### src/rtl/mem_arbiter_pkg.sv
// Shared types and constants for the mem_ctrl port arbiter.
package ez8_mem_pkg;

    typedef enum logic [1:0] {
        IDLE  = 2'd0,
        ISSUE = 2'd1,
        RESP  = 2'd2
    } arb_state_t;

    typedef enum logic {
        OWN_CORE = 1'b0,
        OWN_DMA  = 1'b1
    } owner_t;

    localparam logic [7:0] STATUS_ADDR = 8'h01;

endpackage

### src/rtl/mem_arbiter_if.sv
// Request/response bundle between CORE, DMA, the arbiter and the mem_ctrl port.
interface mem_arbiter_if #(
    parameter int AW = 8,
    parameter int DW = 8
);
    logic          core_req;
    logic          core_we;
    logic          core_lock;
    logic [AW-1:0] core_addr;
    logic [DW-1:0] core_wdata;
    logic          core_gnt;
    logic          core_rvalid;
    logic [DW-1:0] core_rdata;

    logic          dma_req;
    logic          dma_we;
    logic [AW-1:0] dma_addr;
    logic [DW-1:0] dma_wdata;
    logic          dma_gnt;
    logic          dma_rvalid;
    logic [DW-1:0] dma_rdata;
    logic          dma_err;

    logic [AW-1:0] mem_writeaddr;
    logic [DW-1:0] mem_writedata;
    logic          mem_write_en;
    logic [AW-1:0] mem_readaddr;
    logic [DW-1:0] mem_readdata;

    modport slave (
        input  core_req, core_we, core_lock, core_addr, core_wdata,
        input  dma_req, dma_we, dma_addr, dma_wdata,
        input  mem_readdata,
        output core_gnt, core_rvalid, core_rdata,
        output dma_gnt, dma_rvalid, dma_rdata, dma_err,
        output mem_writeaddr, mem_writedata, mem_write_en, mem_readaddr
    );

    modport master (
        output core_req, core_we, core_lock, core_addr, core_wdata,
        output dma_req, dma_we, dma_addr, dma_wdata,
        output mem_readdata,
        input  core_gnt, core_rvalid, core_rdata,
        input  dma_gnt, dma_rvalid, dma_rdata, dma_err,
        input  mem_writeaddr, mem_writedata, mem_write_en, mem_readaddr
    );

endinterface

### src/rtl/mem_arbiter_pick.sv
// Combinational CORE/DMA winner select: lock first, then starvation guard or round-robin.
// MEM_ARB_RR_EN selects round-robin on contention; otherwise fixed priority with starvation counter.
module mem_arb_pick
    import ez8_mem_pkg::*;
#(
    parameter int CW     = 3,
    parameter int STARVE = 4
) (
    input  logic          i_arb_en,
    input  logic          i_core_req,
    input  logic          i_dma_req,
    input  logic          i_lock,
`ifdef MEM_ARB_RR_EN
    input  owner_t        i_last,
`else
    input  logic [CW-1:0] i_cnt,
`endif
    output logic          o_core_gnt,
    output logic          o_dma_gnt
);

    always_comb begin
        o_core_gnt = 1'b0;
        o_dma_gnt  = 1'b0;
        if (i_arb_en) begin
            if (i_lock) begin
                o_core_gnt = i_core_req;
            end else if (i_core_req && i_dma_req) begin
`ifdef MEM_ARB_RR_EN
                if (i_last == OWN_CORE) o_dma_gnt = 1'b1;
                else                    o_core_gnt = 1'b1;
`else
                if (i_cnt == CW'(STARVE)) o_dma_gnt = 1'b1;
                else                      o_core_gnt = 1'b1;
`endif
            end else begin
                o_core_gnt = i_core_req;
                o_dma_gnt  = i_dma_req;
            end
        end
    end

endmodule

### src/rtl/mem_arbiter.sv
// Shares the single mem_ctrl port between CORE and DMA: grant -> issue -> response, one access per 2 cycles.
// MEM_ARB_RR_EN selects round-robin arbitration; default is fixed CORE priority with DMA starvation guard.
module mem_arbiter
    import ez8_mem_pkg::*;
#(
    parameter int            AW       = 8,
    parameter int            DW       = 8,
    parameter logic [AW-1:0] STATUS_A = AW'(STATUS_ADDR),
    parameter int            STARVE   = 4
) (
    input  logic         clk,
    input  logic         reset,
    mem_arbiter_if.slave bus
);

    localparam int CW = $clog2(STARVE + 1);

    // IDLE: wait for request | ISSUE: drive mem port | RESP: return read data, may re-arbitrate
    arb_state_t    r_state, w_state_next;
    owner_t        r_owner;
    logic          r_we, r_blocked, r_lock;
    logic [AW-1:0] r_addr;
    logic [DW-1:0] r_wdata, r_core_rdata, r_dma_rdata;
    logic          w_arb_en, w_core_gnt, w_dma_gnt, w_any_gnt;
    logic          w_core_rd_resp, w_dma_rd_resp;

    assign w_arb_en  = (r_state == IDLE) || (r_state == RESP);
    assign w_any_gnt = w_core_gnt || w_dma_gnt;

`ifdef MEM_ARB_RR_EN
    owner_t r_last;

    always_ff @(posedge clk or posedge reset) begin
        if (reset)          r_last <= OWN_DMA;
        else if (w_any_gnt) r_last <= w_core_gnt ? OWN_CORE : OWN_DMA;
    end
`else
    logic [CW-1:0] r_starve_cnt;

    // Saturates while the lock keeps DMA out.
    always_ff @(posedge clk or posedge reset) begin
        if (reset)
            r_starve_cnt <= '0;
        else if (!bus.dma_req || w_dma_gnt)
            r_starve_cnt <= '0;
        else if (w_core_gnt && (r_starve_cnt != CW'(STARVE)))
            r_starve_cnt <= r_starve_cnt + CW'(1);
    end
`endif

    mem_arb_pick #(.CW(CW), .STARVE(STARVE)) u_pick (
        .i_arb_en   (w_arb_en),
        .i_core_req (bus.core_req),
        .i_dma_req  (bus.dma_req),
        .i_lock     (r_lock),
`ifdef MEM_ARB_RR_EN
        .i_last     (r_last),
`else
        .i_cnt      (r_starve_cnt),
`endif
        .o_core_gnt (w_core_gnt),
        .o_dma_gnt  (w_dma_gnt)
    );

    always_ff @(posedge clk or posedge reset) begin
        if (reset) r_state <= IDLE;
        else       r_state <= w_state_next;
    end

    always_comb begin
        w_state_next = r_state;
        case (r_state)
            IDLE:    if (w_any_gnt) w_state_next = ISSUE;
            ISSUE:   w_state_next = RESP;
            RESP:    w_state_next = w_any_gnt ? ISSUE : IDLE;
            default: w_state_next = IDLE;
        endcase
    end

    always_ff @(posedge clk or posedge reset) begin
        if (reset) begin
            r_owner      <= OWN_CORE;
            r_we         <= 1'b0;
            r_blocked    <= 1'b0;
            r_lock       <= 1'b0;
            r_addr       <= '0;
            r_wdata      <= '0;
            r_core_rdata <= '0;
            r_dma_rdata  <= '0;
        end else begin
            if (w_core_gnt) begin
                r_owner   <= OWN_CORE;
                r_we      <= bus.core_we;
                r_blocked <= 1'b0;
                r_addr    <= bus.core_addr;
                r_wdata   <= bus.core_wdata;
                r_lock    <= bus.core_lock;
            end else if (w_dma_gnt) begin
                r_owner   <= OWN_DMA;
                r_we      <= bus.dma_we;
                r_blocked <= bus.dma_we && (bus.dma_addr == STATUS_A);
                r_addr    <= bus.dma_addr;
                r_wdata   <= bus.dma_wdata;
            end
            if (w_core_rd_resp) r_core_rdata <= bus.mem_readdata;
            if (w_dma_rd_resp)  r_dma_rdata  <= bus.mem_readdata;
        end
    end

    // Read data is forwarded in RESP so rvalid lands two cycles after the grant.
    assign w_core_rd_resp = (r_state == RESP) && (r_owner == OWN_CORE) && !r_we;
    assign w_dma_rd_resp  = (r_state == RESP) && (r_owner == OWN_DMA) && !r_we;

    assign bus.core_gnt      = w_core_gnt;
    assign bus.dma_gnt       = w_dma_gnt;
    assign bus.core_rvalid   = w_core_rd_resp;
    assign bus.dma_rvalid    = w_dma_rd_resp;
    assign bus.core_rdata    = w_core_rd_resp ? bus.mem_readdata : r_core_rdata;
    assign bus.dma_rdata     = w_dma_rd_resp  ? bus.mem_readdata : r_dma_rdata;
    assign bus.dma_err       = (r_state == RESP) && r_blocked;
    assign bus.mem_writeaddr = r_addr;
    assign bus.mem_readaddr  = r_addr;
    assign bus.mem_writedata = r_wdata;
    assign bus.mem_write_en  = (r_state == ISSUE) && r_we && !r_blocked;

endmodule
### src/flat_wrapper.sv
// flat-port wrapper written by rule: the top's interface ports become plain ports
module mem_arbiter_flat import ez8_mem_pkg::*;
#(
    parameter int            AW       = 8,
    parameter int            DW       = 8,
    parameter logic [AW-1:0] STATUS_A = AW'(STATUS_ADDR),
    parameter int            STARVE   = 4
)
  (clk, reset, bus_core_req, bus_core_we, bus_core_lock, bus_core_addr, bus_core_wdata, bus_dma_req, bus_dma_we, bus_dma_addr, bus_dma_wdata, bus_mem_readdata, bus_core_gnt, bus_core_rvalid, bus_core_rdata, bus_dma_gnt, bus_dma_rvalid, bus_dma_rdata, bus_dma_err, bus_mem_writeaddr, bus_mem_writedata, bus_mem_write_en, bus_mem_readaddr);
  mem_arbiter_if #(.AW(AW), .DW(DW)) bus_i ();
  input  logic clk;
  input  logic reset;
  input wire logic [$bits(bus_i.core_req)-1:0] bus_core_req;
  input wire logic [$bits(bus_i.core_we)-1:0] bus_core_we;
  input wire logic [$bits(bus_i.core_lock)-1:0] bus_core_lock;
  input wire logic [$bits(bus_i.core_addr)-1:0] bus_core_addr;
  input wire logic [$bits(bus_i.core_wdata)-1:0] bus_core_wdata;
  input wire logic [$bits(bus_i.dma_req)-1:0] bus_dma_req;
  input wire logic [$bits(bus_i.dma_we)-1:0] bus_dma_we;
  input wire logic [$bits(bus_i.dma_addr)-1:0] bus_dma_addr;
  input wire logic [$bits(bus_i.dma_wdata)-1:0] bus_dma_wdata;
  input wire logic [$bits(bus_i.mem_readdata)-1:0] bus_mem_readdata;
  output wire logic [$bits(bus_i.core_gnt)-1:0] bus_core_gnt;
  output wire logic [$bits(bus_i.core_rvalid)-1:0] bus_core_rvalid;
  output wire logic [$bits(bus_i.core_rdata)-1:0] bus_core_rdata;
  output wire logic [$bits(bus_i.dma_gnt)-1:0] bus_dma_gnt;
  output wire logic [$bits(bus_i.dma_rvalid)-1:0] bus_dma_rvalid;
  output wire logic [$bits(bus_i.dma_rdata)-1:0] bus_dma_rdata;
  output wire logic [$bits(bus_i.dma_err)-1:0] bus_dma_err;
  output wire logic [$bits(bus_i.mem_writeaddr)-1:0] bus_mem_writeaddr;
  output wire logic [$bits(bus_i.mem_writedata)-1:0] bus_mem_writedata;
  output wire logic [$bits(bus_i.mem_write_en)-1:0] bus_mem_write_en;
  output wire logic [$bits(bus_i.mem_readaddr)-1:0] bus_mem_readaddr;
  assign bus_i.core_req = bus_core_req;
  assign bus_i.core_we = bus_core_we;
  assign bus_i.core_lock = bus_core_lock;
  assign bus_i.core_addr = bus_core_addr;
  assign bus_i.core_wdata = bus_core_wdata;
  assign bus_i.dma_req = bus_dma_req;
  assign bus_i.dma_we = bus_dma_we;
  assign bus_i.dma_addr = bus_dma_addr;
  assign bus_i.dma_wdata = bus_dma_wdata;
  assign bus_i.mem_readdata = bus_mem_readdata;
  assign bus_core_gnt = bus_i.core_gnt;
  assign bus_core_rvalid = bus_i.core_rvalid;
  assign bus_core_rdata = bus_i.core_rdata;
  assign bus_dma_gnt = bus_i.dma_gnt;
  assign bus_dma_rvalid = bus_i.dma_rvalid;
  assign bus_dma_rdata = bus_i.dma_rdata;
  assign bus_dma_err = bus_i.dma_err;
  assign bus_mem_writeaddr = bus_i.mem_writeaddr;
  assign bus_mem_writedata = bus_i.mem_writedata;
  assign bus_mem_write_en = bus_i.mem_write_en;
  assign bus_mem_readaddr = bus_i.mem_readaddr;
  mem_arbiter #(.AW(AW), .DW(DW), .STATUS_A(STATUS_A), .STARVE(STARVE)) u_core (.clk(clk), .reset(reset), .bus(bus_i));
endmodule
### config.mk
export PLATFORM = asap7
export DESIGN_NAME = mem_arbiter_flat
export DESIGN_NICKNAME = d
export VERILOG_FILES = /design/src/rtl/mem_arbiter_pkg.sv /design/src/rtl/mem_arbiter_if.sv /design/src/rtl/mem_arbiter_pick.sv /design/src/rtl/mem_arbiter.sv /design/src/flat_wrapper.sv
export SDC_FILE = /design/constraint.sdc
export NUM_CORES = 1
export LEC_CHECK = 0
export ABC_AREA = 1
export BUFFER_PORTS_ARGS = -buffer_cell BUFx4_ASAP7_75t_R
export CAP_MARGIN = 5
export CORE_UTILIZATION = 40
export CORNER = BC
export DETAILED_ROUTE_END_ITERATION = 10
export PLACE_DENSITY = 0.75
export SKIP_LAST_GASP = 1
export SYNTH_ARGS = -nofsm -noshare
export SYNTH_HDL_FRONTEND = slang
export SYNTH_SLANG_ARGS = --single-unit
export TNS_END_PERCENT = 10
### constraint.sdc
# times in ps, capacitances in fF
create_clock -name clk -period 180 [get_ports clk]
set_input_delay 9 -clock clk [delete_from_list [all_inputs] [get_ports clk]]
set_output_delay 9 -clock clk [all_outputs]
set_load 1 [all_outputs]
### Word-level counts from Yosys, hierarchy flattened

Index checks and enable logic that the tools add are counted.

* equality and inequality tests: 6
* reductions and logical operators: 19
* add/subtract/negate cells: 1
* bitwise operators: 1
* multiplexer cells: 25

Operator list (count)
* two-way mux 8 bit: 6
* two-way mux 1 bit: 15
* logical AND 1 bit: 10
* == test 8 x 1 -> 1 bit (second input constant): 1
* two-way mux 3 bit: 2
* one-hot mux 2 bit (3 select lines): 1
* nonzero test 2 bit: 2
* adder 3 x 1 -> 3 bit (second input constant): 1
* == test 3 bit (second input constant): 1
* logical NOT 1 bit: 3
* logical OR 1 bit: 3
* inequality test 3 bit (second input constant): 1
* == test 2 x 1 -> 1 bit (second input constant): 1
* == test 2 bit (second input constant): 1
* logical NOT 2 bit: 1
* two-way mux 2 bit: 1
* inequality test 2 x 1 -> 1 bit (second input constant): 1
* inverter 1 bit: 1

* input port bits: 47
* register bits: 41
* word-level logic and storage cells: 62

### Longest topological paths before layout

Gate-level depths: netlist of run 1.

* depth in word-level cells: 8
* mapped depth: 7
* gate-level depth less buffers: 6

### By module

A second synthesis of run 1 with hierarchy kept.

* cells, all modules: 221
* area, all modules: 32.266 um2

Modules (own cells, without submodules)
* mem_arbiter: instances 1, cells an instance 210, area an instance 31.114 um2
* mem_arb_pick: instances 1, cells an instance 11, area an instance 1.152 um2

### Worst setup path after synthesis of run 1

OpenSTA, ideal clock, no wires.

* path kind: flip-flop to flip-flop
* start point: register u_core.r_state[0]
* end point: register u_core.r_wdata[0], in the netlist u_core.bus.mem_writedata[0]
* stages on the path, launching flop included: 7
* arrival: 143.7 ps
* path slack: 21.3 ps
* required time: 165.0 ps
* path buffers: 1
* cell sequence: DFFASRHQNx1 > INVx1 > NOR2x2 > NOR2x2 > BUFx6f > AND2x2 > AOI21x1

* longest elaborated chain between the ends: 4
* elaborated cells on any way between the ends: 7

Ends and longest elaborated chain
* start: declaration: line mem_arbiter.sv:19 `arb_state_t r_state, w_state_next;`
* start signal: assignment: line mem_arbiter.sv:67 `else r_state <= w_state_next;`
* == test 2 bit / logical NOT 2 bit (equally long branches): line mem_arbiter.sv:27 `assign w_arb_en = (r_state == IDLE) || (r_state == RESP);`
* logical OR 1 bit (*): line mem_arbiter.sv:27
* two-way mux 1 bit: line mem_arbiter_pick.sv:25 `if (i_arb_en) begin`
* two-way mux 8 bit / nonzero test 2 bit (equally long branches)
* end signal: assignment: line mem_arbiter.sv:96 `r_wdata <= bus.core_wdata;`
* end signal: assignment: line mem_arbiter.sv:103 `r_wdata <= bus.dma_wdata;`
* end: declaration: line mem_arbiter.sv:23 `logic [DW-1:0] r_wdata, r_core_rdata, r_dma_rdata;`

Mark *: on every way between the ends. The rest lies on a longest branch, timed or not.
A chain may end at the register's enable or synchronous reset.

### Worst setup path in the final report of run 1

* start point: register u_core.r_state[1]
* end point: output port bus_dma_rdata[5]

* longest elaborated chain between the ends: 4

Ends and longest elaborated chain
* == test 2 bit: line mem_arbiter.sv:112 `assign w_dma_rd_resp = (r_state == RESP) && (r_owner == OWN_DMA) && !r_we;`
* logical AND 1 bit (2 in series): line mem_arbiter.sv:112
* two-way mux 8 bit: line mem_arbiter.sv:119 `assign bus.dma_rdata = w_dma_rd_resp ? bus.mem_readdata : r_dma_rdata;`
* end: declaration: line flat_wrapper.sv:28 `output wire logic [$bits(bus_i.dma_rdata)-1:0] bus_dma_rdata;`

No other way between the ends.

==> run metrics, run 1 <==
Hold Crit Depth=5; remaining antenna violation count after routing=0; fin crit share=111%; detailed-route via count=approximately 2900; Setup violations, final=39; Tmin final=~200 ps; delay of the slowest critical-path stage=~47 ps; CTS tree=built; Final WS setup=-20.7 ps; Max Cap Violations=0; final count of hold timing violations=0; wire length on M3=approximately 400 um; antenna diode count=0; final non-filler cell total=between 500 and 600; crit path max fanout=6; Netlist Area Pre-Place=~33 sq um; critical path endpoint category=output pin; clock transition at the registers of the reported paths=29 ps; final number of max-transition violations=0; routed len/inst=around 1.5 um; FF-to-FF Start=u_core.r_state[0]; CTS buffer count=5; Hold Path End=u_core.r_starve_cnt[1]; top achievable clock speed=~5000 MHz; critical setup path kind=reg2out; GR Overflow Total=0; Final Net Count=between 500 and 600; clk root buf=BUFx2; htree depth=2; r2r setup slk=-14 ps; Area growth, synth to finish=66.1%; vias in the first global route=around 2800; Yosys reg bits=41; First DRT Iteration DRCs=56; vias per inst=~5.4; dpl cells=slightly above 400; WL M2=around 270 um; Fillers=407; synthesized instance count=approximately 230; Worst Hold Class=in2reg; Seq/Total Area, Yosys=47.7%; die area=122 sq um; Detailed Place HPWL=approximately 510 um; RSZ-0062 raised after global routing=true; Max clock buf depth=2; status=finished, violations left; Hold Path Origin=bus_core_req; # rows=33; Tightest Pin Transition=approximately 60 ps; dpl ws=a little over 10 ps; crit start category=register; CP required=~170 ps; PD cells=31800 mW/mm^2; Die Y=between 10 and 15 um; Top Ports=93; DRC viols=0; Relative slew margins=between 80% and 90%; RR Endpoint=u_core.bus.mem_readaddr[2]; violated checks=negative setup slack; core region area=approximately 80 sq um; slowest stage cell, crit path=DFFASRHQNx1; Netlist cell types=24; reg2reg path depth=8; Starting Density=40.8%; CP Cell Sequence=INVx2 > AND3x4 > NAND2x2 > NAND2x1 > OA21x2 > BUFx4; pin count of the biggest net entering global routing=26; clock latency on the worst-skew pair=around 40 ps; syn_area_per_cell=0.144 sq um; hold_ws=5.18 ps; worst clock skew=around 3.7 ps; Tot Pwr=approximately 1700 uW; Worst VDD drop=between 7 and 8 mV; # clock sinks=41; die width=11.0 um; LEAKAGE=a little under 0.03 uW; GRT Total Usage=around 8.1%; Pre-antenna DRT Iters=4; synth warn=1; final wirelength=between 700 and 800 um; first-pass GRT wire length=between 1000 and 1500 um; share of layout cells above drive strength 1=a little under three fifths; M4 routed WL=roughly 74 um; IO Port Bufs=approximately 90; RD Place Congestion=0.520; Arr. time, crit path=about 190 ps
-- logic make-up after synthesis --
group	share of synthesized area [%]
AND/OR/NAND/NOR	23.2
AO/OA/AOI/OAI	19.1
buffers and inverters	8.86
flip-flops	47.7
XOR/XNOR	0.984
other	0.134
-- report_power, final --
part           internal (uW)  total (uW)  switching [uW]
clock network            117         236             119
registers                505         574            68.9
logic                    553         913             360
total                   1170        1720             548
-- layout make-up --
class	instances	area [sq um]	area share, %
tie	41	1.79	3.31
clock inverter	1	0.0875	0.162
tap	66	1.92	3.56
inverter	30	1.37	2.53
sequential	41	15.5	28.7
timing repair buffer	200	17.9	33.0
multi-input combinational	142	14.7	27.2
clock buffer	7	0.831	1.54
-- repair_timing --
action,4_1_cts,5_1_grt
resized for setup,1,19
setup buffers,4,9
gates cloned,2,2
endpoints found under the setup margin,20,38
hold buffers,88,1
pin swaps,2,14
hold endpoints to repair,79,1
-- critical path, delay by kind of cell, from the launching register on --
kind	cells	cell delay [ps]
buf+inv	2	29
compound gates	1	18
simple gates	3	55
flops	1	47
-- state kept, by name (all words and copies together), names as in the netlist --
signal                    flops
u_core.r_lock                 1
u_core.bus.mem_writedata      8
u_core.r_starve_cnt           3
u_core.r_we                   1
u_core.r_owner                1
u_core.r_dma_rdata            8
u_core.r_core_rdata           8
u_core.r_state                2
u_core.r_blocked              1
u_core.bus.mem_readaddr       8
-- how the worst max path moves through the flow --
stage	start	slack (ps)	endpoint
2_1_floorplan	u_core.r_state[0]	21	u_core.bus.mem_writedata[0]
3_3_place_gp	u_core.r_state[0]	12	bus_core_rdata[0]
3_5_place_dp	u_core.r_state[0]	10	bus_dma_rdata[4]
4_1_cts	u_core.r_state[1]	-22	bus_dma_rdata[4]
5_1_grt	u_core.r_state[1]	-28	bus_dma_rdata[0]
6_report	u_core.r_state[1]	-21	bus_dma_rdata[5]
-- synthesized netlist by cell type --
cell,instances,area (sq um)
AND3x4,1,0.204
BUFx4f,1,0.117
BUFx2,9,0.656
AND3x1,2,0.175
INVx1,28,1.22
INVx2,1,0.0583
NAND2x1,44,3.85
TIEHIx1,1,0.0437
NAND3x1,2,0.321
AO21x1,1,0.0875
AOI21x1,35,4.08
AND2x4,1,0.146
INVx3,1,0.0729
NOR2x2,2,0.292
BUFx3,4,0.350
OA21x2,18,1.84
NOR2x1,7,0.612
BUFx12f,1,0.262
AND2x2,19,1.66
XOR2x2,2,0.321
DFFASRHQNx1,41,15.5
BUFx6f,1,0.146
OAI21x1,2,0.233
NAND2x2,2,0.292
-- per-stage QoR --
stage	utilization, %	cell area (sq um)	setup TNS (ps)
2_1_floorplan	-	34.3	0
4_1_cts	65.8	52.6	-362
5_1_grt	67.8	54.1	-750
6_report	67.8	54.1	-533
3_3_place_gp	56.0	44.7	0
3_5_place_dp	56.0	44.7	0
-- routing by layer --
metal	up-vias	track usage, %	share of wire (%)
M7	-	0	0
M6	0	0	0
M5	0	2.73	4.7
M4	49	3.12	9.5
M3	179	17.1	51
M2	1503	16.6	35
M1	1124	-	-
-- layout by cell type (no fill, tap or decap) --
| master | instances |
|---|---|
| INVx4 | 2 |
| AO21x1 | 1 |
| OA21x2 | 18 |
| INVx1 | 28 |
| NAND3x1 | 2 |
| OAI21x1 | 2 |
| TIEHIx1 | 41 |
| BUFx4 | 81 |
| NAND2x1 | 44 |
| NOR2x1 | 7 |
| AND3x4 | 1 |
| BUFx4f | 7 |
| NOR2x2 | 2 |
| AND2x4 | 1 |
| BUFx12 | 2 |
| BUFx3 | 18 |
| DFFASRHQNx1 | 41 |
| BUFx2 | 94 |
| NAND2x2 | 6 |
| AND3x1 | 2 |
| AOI21x1 | 35 |
| AND2x2 | 19 |
| INVx2 | 1 |
| XOR2x2 | 2 |
| BUFx6f | 5 |
(Power assumes the default switching activity.)
==> run 2, diff against run 1 <==
BUFFER_PORTS_ARGS = default   (was -buffer_cell BUFx4_ASAP7_75t_R)
DONT_BUFFER_PORTS = 1   (was default)
PLACE_DENSITY = 0.65   (was 0.75)
RECOVER_POWER = 100   (was default)
==> run metrics, run 2 (synthesized netlist as in run 1, its figures left out) <==
clock transition at the registers of the reported paths=30 ps (about the same); Starting Density=40.8% (unchanged); CP required=171 ps (about the same); Relative slew margins=56.3% (-25 points); # rows=33 (unchanged); GRT Total Usage=7.15% (-0.96 points); first-pass GRT wire length=1140 um (-12%); dpl cells=321 (-22%); final non-filler cell total=480 (-9.1%); fin crit share=103% (-8.8 points); delay-heaviest family, CP=flip-flops; CTS tree=built; Die Y=11.0 um (unchanged); CTS buffer count=5 (unchanged); routed len/inst=1.58 um (+7.2%); crit start category=register; antenna diode count=0 (unchanged); dpl ws=14.8 ps (+4.67 ps); Arr. time, crit path=176 ps (-16 ps); Tightest Pin Transition=140 ps (+79.8 ps); most frequent cells in the layout=BUFx2 (152), NAND2x1 (43), DFFASRHQNx1 (41), TIEHIx1 (41), AOI21x1 (35); Worst VDD drop=6.82 mV (-10%); leading cell type in the layout, fill and taps excluded=BUFx2; clk root buf=BUFx2; core region area=79.9 sq um (unchanged); top achievable clock speed=5410 MHz (+8.5%); Final WS setup=-4.89 ps (+15.8 ps); slowest stage cell, crit path=DFFASRHQNx1; wire length on M3=396 um (unchanged); PD cells=29400 mW/mm^2 (-7.6%); Pre-antenna DRT Iters=3 (-1); pin count of the biggest net entering global routing=42 (+62%); Top Ports=93 (unchanged); vias per inst=5.63 (+4.1%); Worst Hold Class=in2reg; clock latency on the worst-skew pair=40 ps (about the same); Hold Crit Depth=5 (unchanged); Max clock buf depth=2 (unchanged); delay of the slowest critical-path stage=52 ps (+6 ps); vias in the first global route=2535 (-11%); detailed-route via count=2701 (-5.4%); share of layout cells above drive strength 1=51.2% (-4.9 points); # clock sinks=41 (unchanged); Worst Path Buf+Inv=1 (-1); worst clock skew=4.29 ps (+0.614 ps); die width=11.0 um (unchanged); status=finished, violations left; LEAKAGE=0.0240 uW (-18%); crit path max fanout=8 (+2); Area growth, synth to finish=45.3%; First DRT Iteration DRCs=27 (-52%); Hold Path End=u_core.bus.mem_writedata[5]; RSZ-0062 raised after global routing=true; critical setup path kind=reg2out; Setup violations, final=20 (-49%); DRC viols=0 (unchanged); Tmin final=185 ps (-15.8 ps); violated checks=negative setup slack; CP Cell Sequence=AND3x4 > NAND2x2 > BUFx6f > NAND2x1 > OA21x2; Top Metal Used=M5; M4 routed WL=79 um (+6.8%); Detailed Place HPWL=438 um (-14%); Post-Route Setup TNS=-66.1 ps (+467 ps); RD Place Congestion=0.525 (+1.1%); r2r setup slk=-4 ps (+11 ps); RR Endpoint=u_core.bus.mem_readaddr[2]; GR Overflow Total=0 (unchanged); reg2reg path depth=8 (unchanged); FF-to-FF Start=u_core.r_state[0]; final count of hold timing violations=0 (unchanged); die area=122 sq um (unchanged); Final Net Count=461 (-9.3%); Hold Path Origin=bus_dma_wdata[5]; WL M2=244 um (-9.6%); Max Cap Violations=0 (unchanged); Tot Pwr=1390 uW (-19%); remaining antenna violation count after routing=0 (unchanged); critical path endpoint category=output pin; final number of max-transition violations=0 (unchanged); htree depth=2 (unchanged); final wirelength=759 um (-2.6%); IO Port Bufs=0 (-100%)
run 2: power breakdown:
part	internal (uW)	switching, uW	total, uW
registers	505	71.3	577
logic	317	307	624
clock network	78.5	113	191
run 2: worst max path at each step:
| stage | endpoint | slack, ps | start | depth (start not counted) |
|---|---|---|---|---|
| after floorplan | u_core.bus.mem_writedata[0] | 21 | u_core.r_state[0] | 6 |
| after global routing | bus_core_rdata[5] | -11 | u_core.r_we | 5 |
| after detailed placement | u_core.bus.mem_readaddr[4] | 15 | u_core.r_state[0] | 6 |
| after global placement | u_core.bus.mem_readaddr[4] | 16 | u_core.r_state[0] | 6 |
| final | bus_core_rdata[1] | -5 | u_core.r_we | 5 |
| after CTS | bus_dma_rdata[4] | -3 | u_core.r_we | 5 |
run 2: worst min-delay path: cells and delay by family:
kind	cells	cell delay, ps
buffers and inverters	3	36
AOI/OAI and AO/OA	2	13
run 2: per-layer routing:
layer  GRT usage (%)  up-vias
M1                 -     1025
M2              13.9     1441
M3              15.4      176
M4              3.42       59
M5              2.05        0
M6                 0        0
M7                 0        -
run 2: repair_timing:
action                                  4_1_cts  5_1_grt
endpoints found under the hold margin        80       17
endpoints found under the setup margin       18       25
pin swaps                                     2        2
gates resized for setup                       0        1
setup buffers                                 7        0
hold buffers                                102       43
run 2: cell type report:
type                       count  area, sq um
fill                         390         32.5
multi-input combinational    138         14.2
clock buffer                   6        0.598
tie                           41         1.79
sequential                    41         15.5
clock inverter                 1       0.0729
tap                           66         1.92
timing repair buffer         157         11.9
inverter                      30         1.36
run 2: through the flow:
stage	instance area, sq um	hold slack, ps	utilization (%)
after global routing	47.3	2.61	59.3
after global placement	35.3	12.8	44.2
final	47.3	2.71	59.3
after CTS	44.2	-18.5	55.3
after detailed placement	35.3	13.1	44.2
after floorplan	34.3	12.5	-
==> run 3, diff against run 2 <==
PLACE_DENSITY = default   (was 0.65)
==> run metrics, run 3 (synthesized netlist as in run 1, its figures left out) <==
most frequent cells in the layout=BUFx2 (153), NAND2x1 (45), DFFASRHQNx1 (41), TIEHIx1 (41), AOI21x1 (35); remaining antenna violation count after routing=0 (unchanged); Max Cap Violations=0 (unchanged); clk root buf=BUFx2; worst clock skew=3.74 ps (-0.551 ps); clock latency on the worst-skew pair=40 ps (about the same); Max clock buf depth=2 (unchanged); Hold Crit Depth=4 (-1); Arr. time, crit path=181 ps (+5 ps); final non-filler cell total=485 (+1.0%); Hold Path End=u_core.r_starve_cnt[1]; reg2reg path depth=8 (unchanged); Seq. cell area=15.5 sq um (unchanged); IO Port Bufs=0 (unchanged); antenna diode count=0 (unchanged); final number of max-transition violations=0 (unchanged); LEAKAGE=0.0239 uW (-0.48%); first-pass GRT wire length=1100 um (-3.7%); Worst Hold Class=in2reg; slowest stage cell, crit path=DFFASRHQNx1; die area=122 sq um (unchanged); detailed-route via count=2646 (-2.0%); DRC viols=0 (unchanged); dpl cells=322 (+0.31%); GR Overflow Total=0 (unchanged); crit start category=register; Area growth, synth to finish=46.3%; critical path endpoint category=output pin; Relative slew margins=52.7% (-3.6 points); Top Ports=93 (unchanged); top achievable clock speed=5250 MHz (-2.9%); Tightest Pin Transition=151 ps (+11.6 ps); share of layout cells above drive strength 1=51.3% (+0.10 points); CP Cell Sequence=AND3x4 > NAND2x2 > BUFx6f > NAND2x1 > OA21x2; vias in the first global route=2466 (-2.7%); PD cells=29300 mW/mm^2 (-0.28%); GRT Total Usage=7.02% (-0.13 points); htree depth=2 (unchanged); vias per inst=5.46 (-3.0%); DP Area=35.4 sq um (+0.25%); RSZ-0062 raised after global routing=true; # clock sinks=41 (unchanged); Worst VDD drop=6.67 mV (-2.3%); M4 routed WL=70 um (-11%); Worst Path Buf+Inv=1 (unchanged); wire length on M3=363 um (-8.3%); Tmin final=190 ps (+5.45 ps); Fillers=430 (+10%); FF-to-FF Start=u_core.r_state[0]; final wirelength=736 um (-3.0%); RD Place Congestion=0.514 (-2.1%); routed len/inst=1.52 um (-4.0%); Detailed Place HPWL=438 um (-0.11%); CTS buffer count=5 (unchanged); Pre-antenna DRT Iters=4 (+1); Final WS setup=-10.3 ps (-5.45 ps); Final Net Count=465 (+0.87%); Starting Density=40.8% (unchanged); fin crit share=106% (+3.0 points); RR Endpoint=u_core.bus.mem_readaddr[2]; Multi-input gate area=14.2 sq um (+0.21%); dpl ws=13.9 ps (-0.907 ps); pin count of the biggest net entering global routing=42 (unchanged); Hold Path Origin=bus_core_req; violated checks=negative setup slack; core region area=79.9 sq um (unchanged); Setup violations, final=24 (+20%); CTS tree=built; delay of the slowest critical-path stage=52 ps (about the same); leading cell type in the layout, fill and taps excluded=BUFx2; crit path max fanout=8 (unchanged); # rows=33 (unchanged); status=finished, violations left; r2r setup slk=-2 ps (+2 ps); CP required=171 ps (about the same); WL M2=257 um (+5.3%); final count of hold timing violations=0 (unchanged); post-route cell area=47.7 sq um (+0.71%); clock transition at the registers of the reported paths=29 ps (about the same); First DRT Iteration DRCs=31 (+15%); delay-heaviest family, CP=flip-flops; critical setup path kind=reg2out; Die Y=11.0 um (unchanged); die width=11.0 um (unchanged)
-- run 3: changes by cell type in the layout (fill, tap and decap cells not counted), sizes merged --
cell   previous run  this run
BUF             163       166
INV              31        32
NAND2            46        47
-- run 3: what timing repair did --
action,4_1_cts,5_1_grt
endpoints found under the hold margin,80,16
pin swaps,0,2
setup buffers,2,7
gates resized for setup,1,1
hold buffers,102,43
setup endpoints to repair,19,29
gates cloned,0,1
-- run 3: metrics by stage --
step | util [%] | setup TNS [ps] | total power [uW] | hold WS (ps)
floorplan | - | 0 | 1050 | 12.5
CTS | 54.8 | -216 | 1370 | -19.9
detailed placement | 44.3 | 0 | 1060 | 13.1
finish | 59.7 | -92.5 | 1400 | 2.46
global route | 59.7 | -247 | 1450 | 1.69
global placement | 44.3 | 0 | 1060 | 12.8
-- run 3: worst max path at each step --
stage,start,endpoint,slack [ps],depth (start not counted)
final,u_core.r_we,bus_dma_rdata[1],-10,5
after global routing,u_core.r_we,bus_dma_rdata[1],-16,5
after CTS,u_core.r_state[0],bus_dma_rdata[5],-14,4
after detailed placement,u_core.r_state[0],u_core.bus.mem_readaddr[5],14,6
after global placement,u_core.r_state[0],u_core.bus.mem_readaddr[4],15,6
after floorplan,u_core.r_state[0],u_core.bus.mem_writedata[0],21,6
-- run 3: where the power goes --
group / internal, uW / total, uW / leakage (uW) / switching (uW)
clock: 81.8 / 199 / 0.000544 / 118
combinational: 318 / 625 / 0.0185 / 307
sequential: 506 / 574 / 0.00481 / 68.8
-- run 3: area by class of cell --
| cell class | instances | area share (%) |
|---|---|---|
| Clock buffer | 6 | 1.25 |
| Clock inverter | 2 | 0.306 |
| Inverter | 30 | 2.87 |
| Multi-Input combinational cell | 139 | 29.8 |
| Sequential cell | 41 | 32.6 |
| Tap cell | 66 | 4.04 |
| Tie cell | 41 | 3.76 |
| Timing Repair Buffer | 160 | 25.4 |
-- run 3: metal layers --
metal / track usage (%) / share of wire (%)
M2: 14.0 / 35
M3: 14.3 / 49
M4: 3.32 / 9.5
M5: 2.94 / 6.0
M6: 0 / 0
M7: 0 / 0
-- run 3: tightest hold or removal path, cell delays in order --
cell     delay [ps]
AND2x4           13
NAND2x1          11
OA21x2           17
NOR2x1            7
